## config.mk

```make
export PLATFORM = ihp-sg13g2
export DESIGN_NAME = adder_operand_sequencer
export DESIGN_NICKNAME = d
export VERILOG_FILES = /design/src/rtl/adder_operand_sequencer.sv
export SDC_FILE = /design/constraint.sdc
export NUM_CORES = 1
export LEC_CHECK = 0
export ABC_CLOCK_PERIOD_IN_PS = 2000
export BUFFER_PORTS_ARGS = -buffer_cell sg13g2_buf_4
export CORE_AREA = 20 20 112 115
export DETAILED_ROUTE_END_ITERATION = 16
export DIE_AREA = 0 0 132 135
export PLACE_DENSITY = 0.86
export SETUP_SLACK_MARGIN = 0.1
export SLEW_MARGIN = 10
export SYNTH_ARGS = -nofsm -noshare
export SYNTH_HDL_FRONTEND = slang
export SYNTH_SLANG_ARGS = --single-unit
```

## constraint.sdc

```tcl
create_clock -name clk -period 2 [get_ports clk]
set_input_delay 0.2 -clock clk [delete_from_list [all_inputs] [get_ports clk]]
set_output_delay 0.2 -clock clk [all_outputs]
set_load 0.02 [all_outputs]
```

## src/rtl/adder_operand_sequencer.sv

```systemverilog
// adder_operand_sequencer
//   Upstream stage for a combinational 4-bit ripple adder. Operand pairs are
//   buffered in a small FIFO, presented one pair at a time on add_v1/add_v2,
//   and the returned 5-bit sum is captured into an output register that is
//   handed to the consumer with a valid/ready handshake.
//
// Ports
//   clk, rst_n            clock (rising edge), asynchronous active-low reset
//   in_valid/in_ready     operand pair handshake; in_a/in_b are the operands
//   add_v1/add_v2         registered operands driven to the adder
//   add_sum               adder result (bit 4 = carry)
//   out_valid/out_ready   result handshake; out_sum/out_carry are the result
//   fifo_count            number of pairs waiting in the FIFO
//   done_cnt              results handed off, wraps 255 -> 0
module adder_operand_sequencer #(
  parameter int unsigned DEPTH = 4
) (
  input  logic                     clk,
  input  logic                     rst_n,
  input  logic                     in_valid,
  output logic                     in_ready,
  input  logic [3:0]               in_a,
  input  logic [3:0]               in_b,
  output logic [3:0]               add_v1,
  output logic [3:0]               add_v2,
  input  logic [4:0]               add_sum,
  output logic                     out_valid,
  input  logic                     out_ready,
  output logic [4:0]               out_sum,
  output logic                     out_carry,
  output logic [$clog2(DEPTH):0]   fifo_count,
  output logic [7:0]               done_cnt
);

  localparam int unsigned AW = $clog2(DEPTH);
  localparam int unsigned CW = AW + 1;

  typedef enum logic [1:0] {
    ST_IDLE  = 2'd0,
    ST_DRIVE = 2'd1,
    ST_OUT   = 2'd2
  } state_e;

  state_e          state_q, state_d;
  logic [AW-1:0]   wr_ptr_q, wr_ptr_d;
  logic [AW-1:0]   rd_ptr_q, rd_ptr_d;
  logic [CW-1:0]   count_q, count_d;
  logic [3:0]      v1_q, v1_d;
  logic [3:0]      v2_q, v2_d;
  logic [4:0]      sum_q, sum_d;
  logic            carry_q, carry_d;
  logic            valid_q, valid_d;
  logic [7:0]      done_q, done_d;

  logic [7:0]      mem_q [DEPTH];
  logic [7:0]      head;
  logic            push;
  logic            pop;
  logic            fifo_empty;

  // Decoded from registers only so the upstream never sees a combinational path.
  assign in_ready   = (count_q != CW'(DEPTH));
  assign fifo_empty = (count_q == '0);
  assign push       = in_valid && in_ready;
  assign head       = mem_q[rd_ptr_q];

  always_comb begin
    state_d  = state_q;
    v1_d     = v1_q;
    v2_d     = v2_q;
    sum_d    = sum_q;
    carry_d  = carry_q;
    valid_d  = valid_q;
    done_d   = done_q;
    pop      = 1'b0;

    unique case (state_q)
      ST_IDLE: begin
        if (!fifo_empty) begin
          v1_d    = head[7:4];
          v2_d    = head[3:0];
          pop     = 1'b1;
          state_d = ST_DRIVE;
        end
      end
      ST_DRIVE: begin
        sum_d   = add_sum;
        carry_d = add_sum[4];
        valid_d = 1'b1;
        state_d = ST_OUT;
      end
      ST_OUT: begin
        if (valid_q && out_ready) begin
          done_d  = done_q + 8'd1;
          valid_d = 1'b0;
          // Hand-off and the next load share one edge to sustain 1 result / 2 cycles.
          if (!fifo_empty) begin
            v1_d    = head[7:4];
            v2_d    = head[3:0];
            pop     = 1'b1;
            state_d = ST_DRIVE;
          end else begin
            state_d = ST_IDLE;
          end
        end
      end
      default: state_d = ST_IDLE;
    endcase

    wr_ptr_d = push ? wr_ptr_q + AW'(1) : wr_ptr_q;
    rd_ptr_d = pop  ? rd_ptr_q + AW'(1) : rd_ptr_q;

    count_d = count_q;
    if (push && !pop) begin
      count_d = count_q + CW'(1);
    end else if (pop && !push) begin
      count_d = count_q - CW'(1);
    end
  end

  always_ff @(posedge clk or negedge rst_n) begin
    if (!rst_n) begin
      state_q  <= ST_IDLE;
      wr_ptr_q <= '0;
      rd_ptr_q <= '0;
      count_q  <= '0;
      v1_q     <= '0;
      v2_q     <= '0;
      sum_q    <= '0;
      carry_q  <= 1'b0;
      valid_q  <= 1'b0;
      done_q   <= '0;
    end else begin
      state_q  <= state_d;
      wr_ptr_q <= wr_ptr_d;
      rd_ptr_q <= rd_ptr_d;
      count_q  <= count_d;
      v1_q     <= v1_d;
      v2_q     <= v2_d;
      sum_q    <= sum_d;
      carry_q  <= carry_d;
      valid_q  <= valid_d;
      done_q   <= done_d;
    end
  end

  // Storage needs no reset: entries are only read once count says they are valid.
  always_ff @(posedge clk) begin
    if (push) begin
      mem_q[wr_ptr_q] <= {in_a, in_b};
    end
  end

  assign add_v1     = v1_q;
  assign add_v2     = v2_q;
  assign out_sum    = sum_q;
  assign out_carry  = carry_q;
  assign out_valid  = valid_q;
  assign fifo_count = count_q;
  assign done_cnt   = done_q;

endmodule
```

==> results.yml, run 1 <==
sta:
  relSlewSlack: 0.6989
  whs_ns: 0.06854
  finClkSkew_ns: 0.002949
  max_freq_mhz: 704.3
  min_period_ns: 1.420
  maxSlewViolCount: 0
  totalNegativeSetupSlack_ns: 0
  drv_fanout: 1
  worst_slew_pin_slew_ns: 0.7549
  setup_viol: 0
  finalHoldViolations: 0
  fin_crit_sh: 0.7099
  rsz0062_at_grt: "false"
min_path:
  hold_path_class: "primary input to async pin"
global_routing:
  grtUsagemetal4: 0
  grt_antenna_before_repair: 0
  grt_pass1_vias: 1749
  overflow: 0
  top_usage_layer: "Metal2"
  grtUsagemetal2: 0.1673
  grt_pass1_wl_mm: 12.05
  grt_start_max_net_pins: 17
  grtUsagemetal3: 0.09984
  grt_usage: 0.06441
route:
  metal2_length_mm: 4.343
  totalWireLength_mm: 7.842
  drc: 0
  routed_via_density: 5.732
  wl_metal4_um: 80
  dr.pass1.iters: 4
  drt_iter0_markers: 68
  antenna_left: 0
  vias: 1628
  wl_metal3_mm: 3.418
  post_drt_wl_per_cell_um: 27.61
placed_design:
  place.gp.congestion: 0.5012
  hpwlAfterDp_mm: 5.985
  place_area_um2: 5808
  numPortBuffers: 43
run_status:
  violations: "fanout limit"
  status: "complete, but fails checks"
setup_path:
  cpMaxStageDelayCell: "nand4_1"
  crit_fanout: 8
  path_buf_inv: 0
  start_kind: "flop"
  cpPeakStageDelay_ns: 0.63
  crit_family: "simple AND/OR/NAND/NOR gates"
  endpoint_kind: "flop"
  worstPathArrival_ns: 1.62
  crit_type: "flop to flop"
  path_cells: "nor2_2 > nand2_2 > nand4_1 > mux2_1"
  crit_required_ns: 2.20
yosys:
  ys_ff_latch: 63
  avgSynthCellArea_um2: 26.15
  synthCells: 190
  yosysTopAreaCellShare: 0.6213
  synthesis.area_um2: 4968
  synth_cell_types: 28
  ys_seq_area_frac: 0.6213
  yosysTopAreaCell: "dfrbpq_1"
  synth.area.top_cells: "dfrbpq_1 (62%), mux2_1 (14%), mux4_1 (6.1%)"
  yosysWarnings: 1
floorplanning:
  start_util: 0.5973
  die_x_um: 132
  num_io_pins: 44
  coreArea_um2: 8317
  rows: 24
  taps: 0
  dieArea_um2: 17820
  fp.dieH_um: 135
clocking:
  clkSlewWorstSetupHoldPaths_ns: 0.03
  post_cts_resized: 0
  cts_setup_buffers: 0
  clock_tree.buffer_depth: 2
  h-tree-depth: 4
  cts_root_buffer: "buf_4"
  cts_sinks: 63
  clock_latency_ns: 0.32
  holdBufCountCts: 0
  cts_tree: "built"
  numCtsBuffers: 17
pwr:
  p_per_area_nw_per_um2: 850.4
  p_leak_nw: 180.1
  ir_drop_mv: 7.287
finish:
  finalNetCount: 302
  area_growth_pct: 24.91
  final_common_cell: "dfrbpq_1"
  final_area_um2: 6205
  antenna_cells: 0
  drive_gt1_frac: 0.2606
  fill_cells: 344
  final_cell_mix: "dfrbpq_1 (63), buf_4 (44), mux2_1 (37)"
run:
  maxCapViolCount: 0
## cell families (layout without fill, tap and decap cells)
kind of cell,after synthesis,count (layout),synth area share
DFF,63,63,0.6213
muxes,53,53,0.2286
and+or+nand+nor,37,37,0.06939
AOI/OAI and AO/OA,12,12,0.02374
xor gates and xnor gates,12,12,0.03506
buffers and inverters,12,75,0.02045
other,1,32,0.001461
## where the power goes
group,total (mW),internal [mW],switching [mW]
sequential,2.83,2.55,0.280
combinational,1.52,0.933,0.589
clock,0.924,0.602,0.322
total,5.28,4.09,1.19
## path summary, 6_finish.rpt
check | from | to | slack, ns | cells past startpoint
worst max-delay path | fifo_count[1] | mem_q[2][1] | 0.58 | 4
worst min-delay path | rst_n | state_q[1] | 0.07 | 1
worst max register to register | fifo_count[1] | mem_q[2][1] | 0.58 | 4
worst min register to register | done_cnt[4] | done_cnt[4] | 0.29 | 1
max in group asynchronous | rst_n | add_v1[0] | 1.47 | 3
min in group clk | add_sum[0] | out_sum[0] | 0.07 | 2
## Yosys cell counts (all sizes together)
cell     n
a21o     1
a21oi    7
a221oi   1
and2     2
and3     1
buf      7
dfrbpq  63
inv      5
mux2    45
mux4     8
nand2   11
nand2b   5
nand3    4
nand4    3
nor2     3
nor2b    1
nor3     6
o21ai    3
or2      1
tiehi    1
xnor2    7
xor2     5
## state kept, by name, indices dropped and copies added, names as in the netlist
name,flops
mem_q,32
done_cnt,8
out_sum,5
add_v1,4
add_v2,4
fifo_count,3
rd_ptr_q,2
state_q,2
wr_ptr_q,2
out_valid,1
## cell type report
type	instances	area, um2	area share
clock buffer	17	391.9	0.06316
clock inverter	1	5.443	0.0008772
inverter	5	27.22	0.004386
multi-input combinational	114	1773	0.2857
sequential	63	3086	0.4974
tie	32	232.2	0.03743
timing repair buffer	52	689.5	0.1111
## routing by layer
layer / up-vias / part of all wire
Metal4: 0 / 0.010
Metal1: 899 / -
Metal5: - / 0
Metal2: 714 / 0.55
Metal3: 15 / 0.44
## through the flow
| step | setup WS, ns | utilization | power, mW | instances |
|---|---|---|---|---|
| after floorplan | 0.8903 | - | 3.868 | 221 |
| after global placement | 0.6271 | 0.6983 | 4.324 | 266 |
| after detailed placement | 0.5596 | 0.6983 | 4.394 | 266 |
| after CTS | 0.6018 | 0.7461 | 5.337 | 284 |
| after global routing | 0.4551 | 0.7461 | 5.510 | 284 |
| final | 0.5801 | 0.7461 | 5.277 | 284 |
(Power assumes the default switching activity.)
==> run 2: changes to the inputs <==
- ABC_AREA: unset -> 1
- ABC_CLOCK_PERIOD_IN_PS: 2000 -> 1270
- CORE_AREA: 20 20 112 115 -> 20 20 123 126
- DIE_AREA: 0 0 132 135 -> 0 0 143 146
- PLACE_DENSITY: 0.86 -> 0.76
- clock period: 2 -> 1.27 ns (I/O delays scaled with it)
==> run 2 against run 1 <==
Net effect:
- the run still ends with fanout limit unresolved
- clock power grew 60%
- count of clock-buffer cells in the layout is the same
- wire length rose by 7.8%
- non-clock buffer count grew 24
- cell area is 5.4% higher
- register-to-register slack worse by 0.36 ns
- die area up 17%
- global-route usage shrank 0.53 points
- sequential cell count stayed put
- via count rose by 29%
- critical path type unchanged
==> results.yml, run 2 <==
pwr:
  ir_drop_mv: 13.41
  p_leak_nw: 289.4
  seqPwrFrac: 0.531
  p_clk_frac: 0.181
  power_frac_comb: 0.288
  internal-power_mw: 6.017
  swShare: 0.2622
  power.switching_mw: 2.138
  p_per_area_nw_per_um2: 1248
global_routing:
  grt_antenna_before_repair: 0
  grt_pass1_wl_mm: 13.38
  grtUsagemetal2: 0.1418
  grt_pass1_vias: 2149
  grt_start_max_net_pins: 17
  grtUsagemetal4: 0
  top_usage_layer: "Metal2"
  overflow: 0
  grt_usage: 0.05913
  grtUsagemetal3: 0.09872
placed_design:
  hpwlAfterDp_mm: 6.483
  place.gp.congestion: 0.4770
  numPortBuffers: 43
yosys:
  avgSynthCellArea_um2: 18.44
  yosysWarnings: 1
  synth.area.top_cells: "dfrbpq_1 (59%), o21ai_1 (10%), nand2_1 (6.1%)"
  synthCells: 286
  yosysMostFrequentCell: "dfrbpq_1"
  synth_cell_types: 25
  synth_ff_type: "dfrbpq_1"
  synth_common_cells: "dfrbpq_1 (63), o21ai_1 (60), nand2_1 (44)"
  ys_ff_latch: 63
  yosysTopAreaCell: "dfrbpq_1"
  yosysTopAreaCellShare: 0.5853
  synthesis.area_um2: 5273
  ys_seq_area_frac: 0.5853
sta:
  totalNegativeSetupSlack_ns: 0
  finClkSkew_ns: 0.003861
  setup_viol: 0
  worst_slew_pin_slew_ns: 0.2603
  max_freq_mhz: 950.7
  fin_crit_sh: 0.8282
  drv_fanout: 1
  min_period_ns: 1.052
  finalHoldViolations: 0
  maxSlewViolCount: 0
  relSlewSlack: 0.8962
  rsz0062_at_grt: "true"
setup_path:
  crit_required_ns: 1.47
  worstPathArrival_ns: 1.25
  cpMaxStageDelayCell: "dfrbpq_1"
  start_kind: "flop"
  path_buf_inv: 2
  crit_type: "flop to flop"
  crit_fanout: 8
  crit_top_cell: "nand2_2"
  cpPeakStageDelay_ns: 0.22
  endpoint_kind: "flop"
  crit_family: "simple AND/OR/NAND/NOR gates"
  path_cells: "nor2_2 > nand2_2 > nand2_2 > inv_4 > nand3_1 > buf_2 > o21ai_1"
route:
  drt_iter0_markers: 119
  post_drt_wl_per_cell_um: 21.29
  drc: 0
  vias: 2098
  antenna_left: 0
  routed_via_density: 5.285
  totalWireLength_mm: 8.451
  dr.pass1.iters: 5
clocking:
  h-tree-depth: 4
  cts_tree: "built"
  numCtsBuffers: 17
  clkSlewWorstSetupHoldPaths_ns: 0.03
  clock_latency_ns: 0.34
  cts_root_buffer: "buf_4"
  cts_sinks: 63
  clock_tree.buffer_depth: 2
finish:
  largest_reg_flops: 32
  finalNetCount: 415
  final_cell_mix: "dfrbpq_1 (63), o21ai_1 (60), nand2_1 (44), buf_4 (44), tiehi (32)"
  regMostFlops: "mem_q"
  final_common_cell: "dfrbpq_1"
  antenna_cells: 0
  fin_util: 0.6236
  drive_gt1_frac: 0.1990
  area_growth_pct: 23.98
floorplanning:
  rows: 27
  taps: 0
  coreArea_um2: 10480
  die_x_um: 143
  num_io_pins: 44
  fp.dieH_um: 146
  dieArea_um2: 20880
  start_util: 0.5029
run:
  maxCapViolCount: 0
min_path:
  hold_path_class: "primary input to flop"
run_status:
  violations: "fanout limit"
  status: "complete, but fails checks"
## run 2: per-layer routing
metal	up-vias	routed length (um)
Metal1	1174	-
Metal2	907	4390
Metal3	17	3982
Metal4	0	78
Metal5	-	0
## run 2: kinds of logic (layout without fill, tap and decap cells)
group / count (synthesis) / after routing / share of synthesized area
simple gates: 85 / 85 / 0.1349
compound gates: 70 / 70 / 0.1204
flops: 63 / 63 / 0.5853
buf+inv: 44 / 124 / 0.08568
mux: 13 / 13 / 0.04474
xor+xnor: 10 / 10 / 0.02753
other cells: 1 / 32 / 0.001376
## run 2: worst register-to-register path: stages, from the launching register on
cell	delay, ns
dfrbpq_1	0.22
nor2_2	0.07
nand2_2	0.04
nand2_2	0.11
inv_4	0.05
nand3_1	0.14
buf_2	0.17
o21ai_1	0.11
## run 2: final timing paths
check                              endpoint          start  cells past startpoint  slack, ns
worst max-delay path            mem_q[1][7]  fifo_count[0]                      7       0.22
worst min-delay path            mem_q[1][1]        in_b[1]                      3       0.02
worst max register to register  mem_q[1][7]  fifo_count[0]                      7       0.22
worst min register to register  rd_ptr_q[1]    rd_ptr_q[1]                      1       0.28
max in group asynchronous         add_v1[2]          rst_n                      3       0.62
min in group asynchronous       wr_ptr_q[0]          rst_n                      2       0.38
## run 2: area by class of cell
cell class	instances	area, um2
sequential	63	3086
clock inverter	1	5.443
clock buffer	17	391.9
multi-input combinational	178	1727
tie	32	232.2
inverter	30	168.7
fill	545	3946
timing repair buffer	76	925.3
## run 2: power by group through the flow
stage	registers [mW]	logic [mW]	clock network, mW
final	4.33	2.35	1.48
after global routing	4.41	2.61	1.59
after CTS	4.34	2.36	1.51
after detailed placement	4.35	2.35	0
after global placement	4.33	2.28	0
after floorplan	4.44	1.54	0
## run 2: metrics by stage
step	instance area [um2]	hold WS, ns	setup WS, ns	power, mW	std cells
2_1_floorplan	5498	0.2240	0.2830	5.977	317
3_3_place_gp	6017	0.2704	0.2168	6.617	370
3_5_place_dp	6017	0.2799	0.1751	6.699	370
4_1_cts	6496	0.001025	0.1681	8.207	393
5_1_grt	6537	0.009496	0.08823	8.616	397
6_report	6537	0.02272	0.2182	8.155	397
## run 2: what timing repair did
| action | CTS | global route |
|---|---|---|
| endpoints found under the setup margin | 0 | 6 |
| gates resized for setup | 0 | 2 |
| setup buffers | 0 | 3 |
| endpoints found under the hold margin | 5 | 4 |
| hold buffers | 5 | 1 |
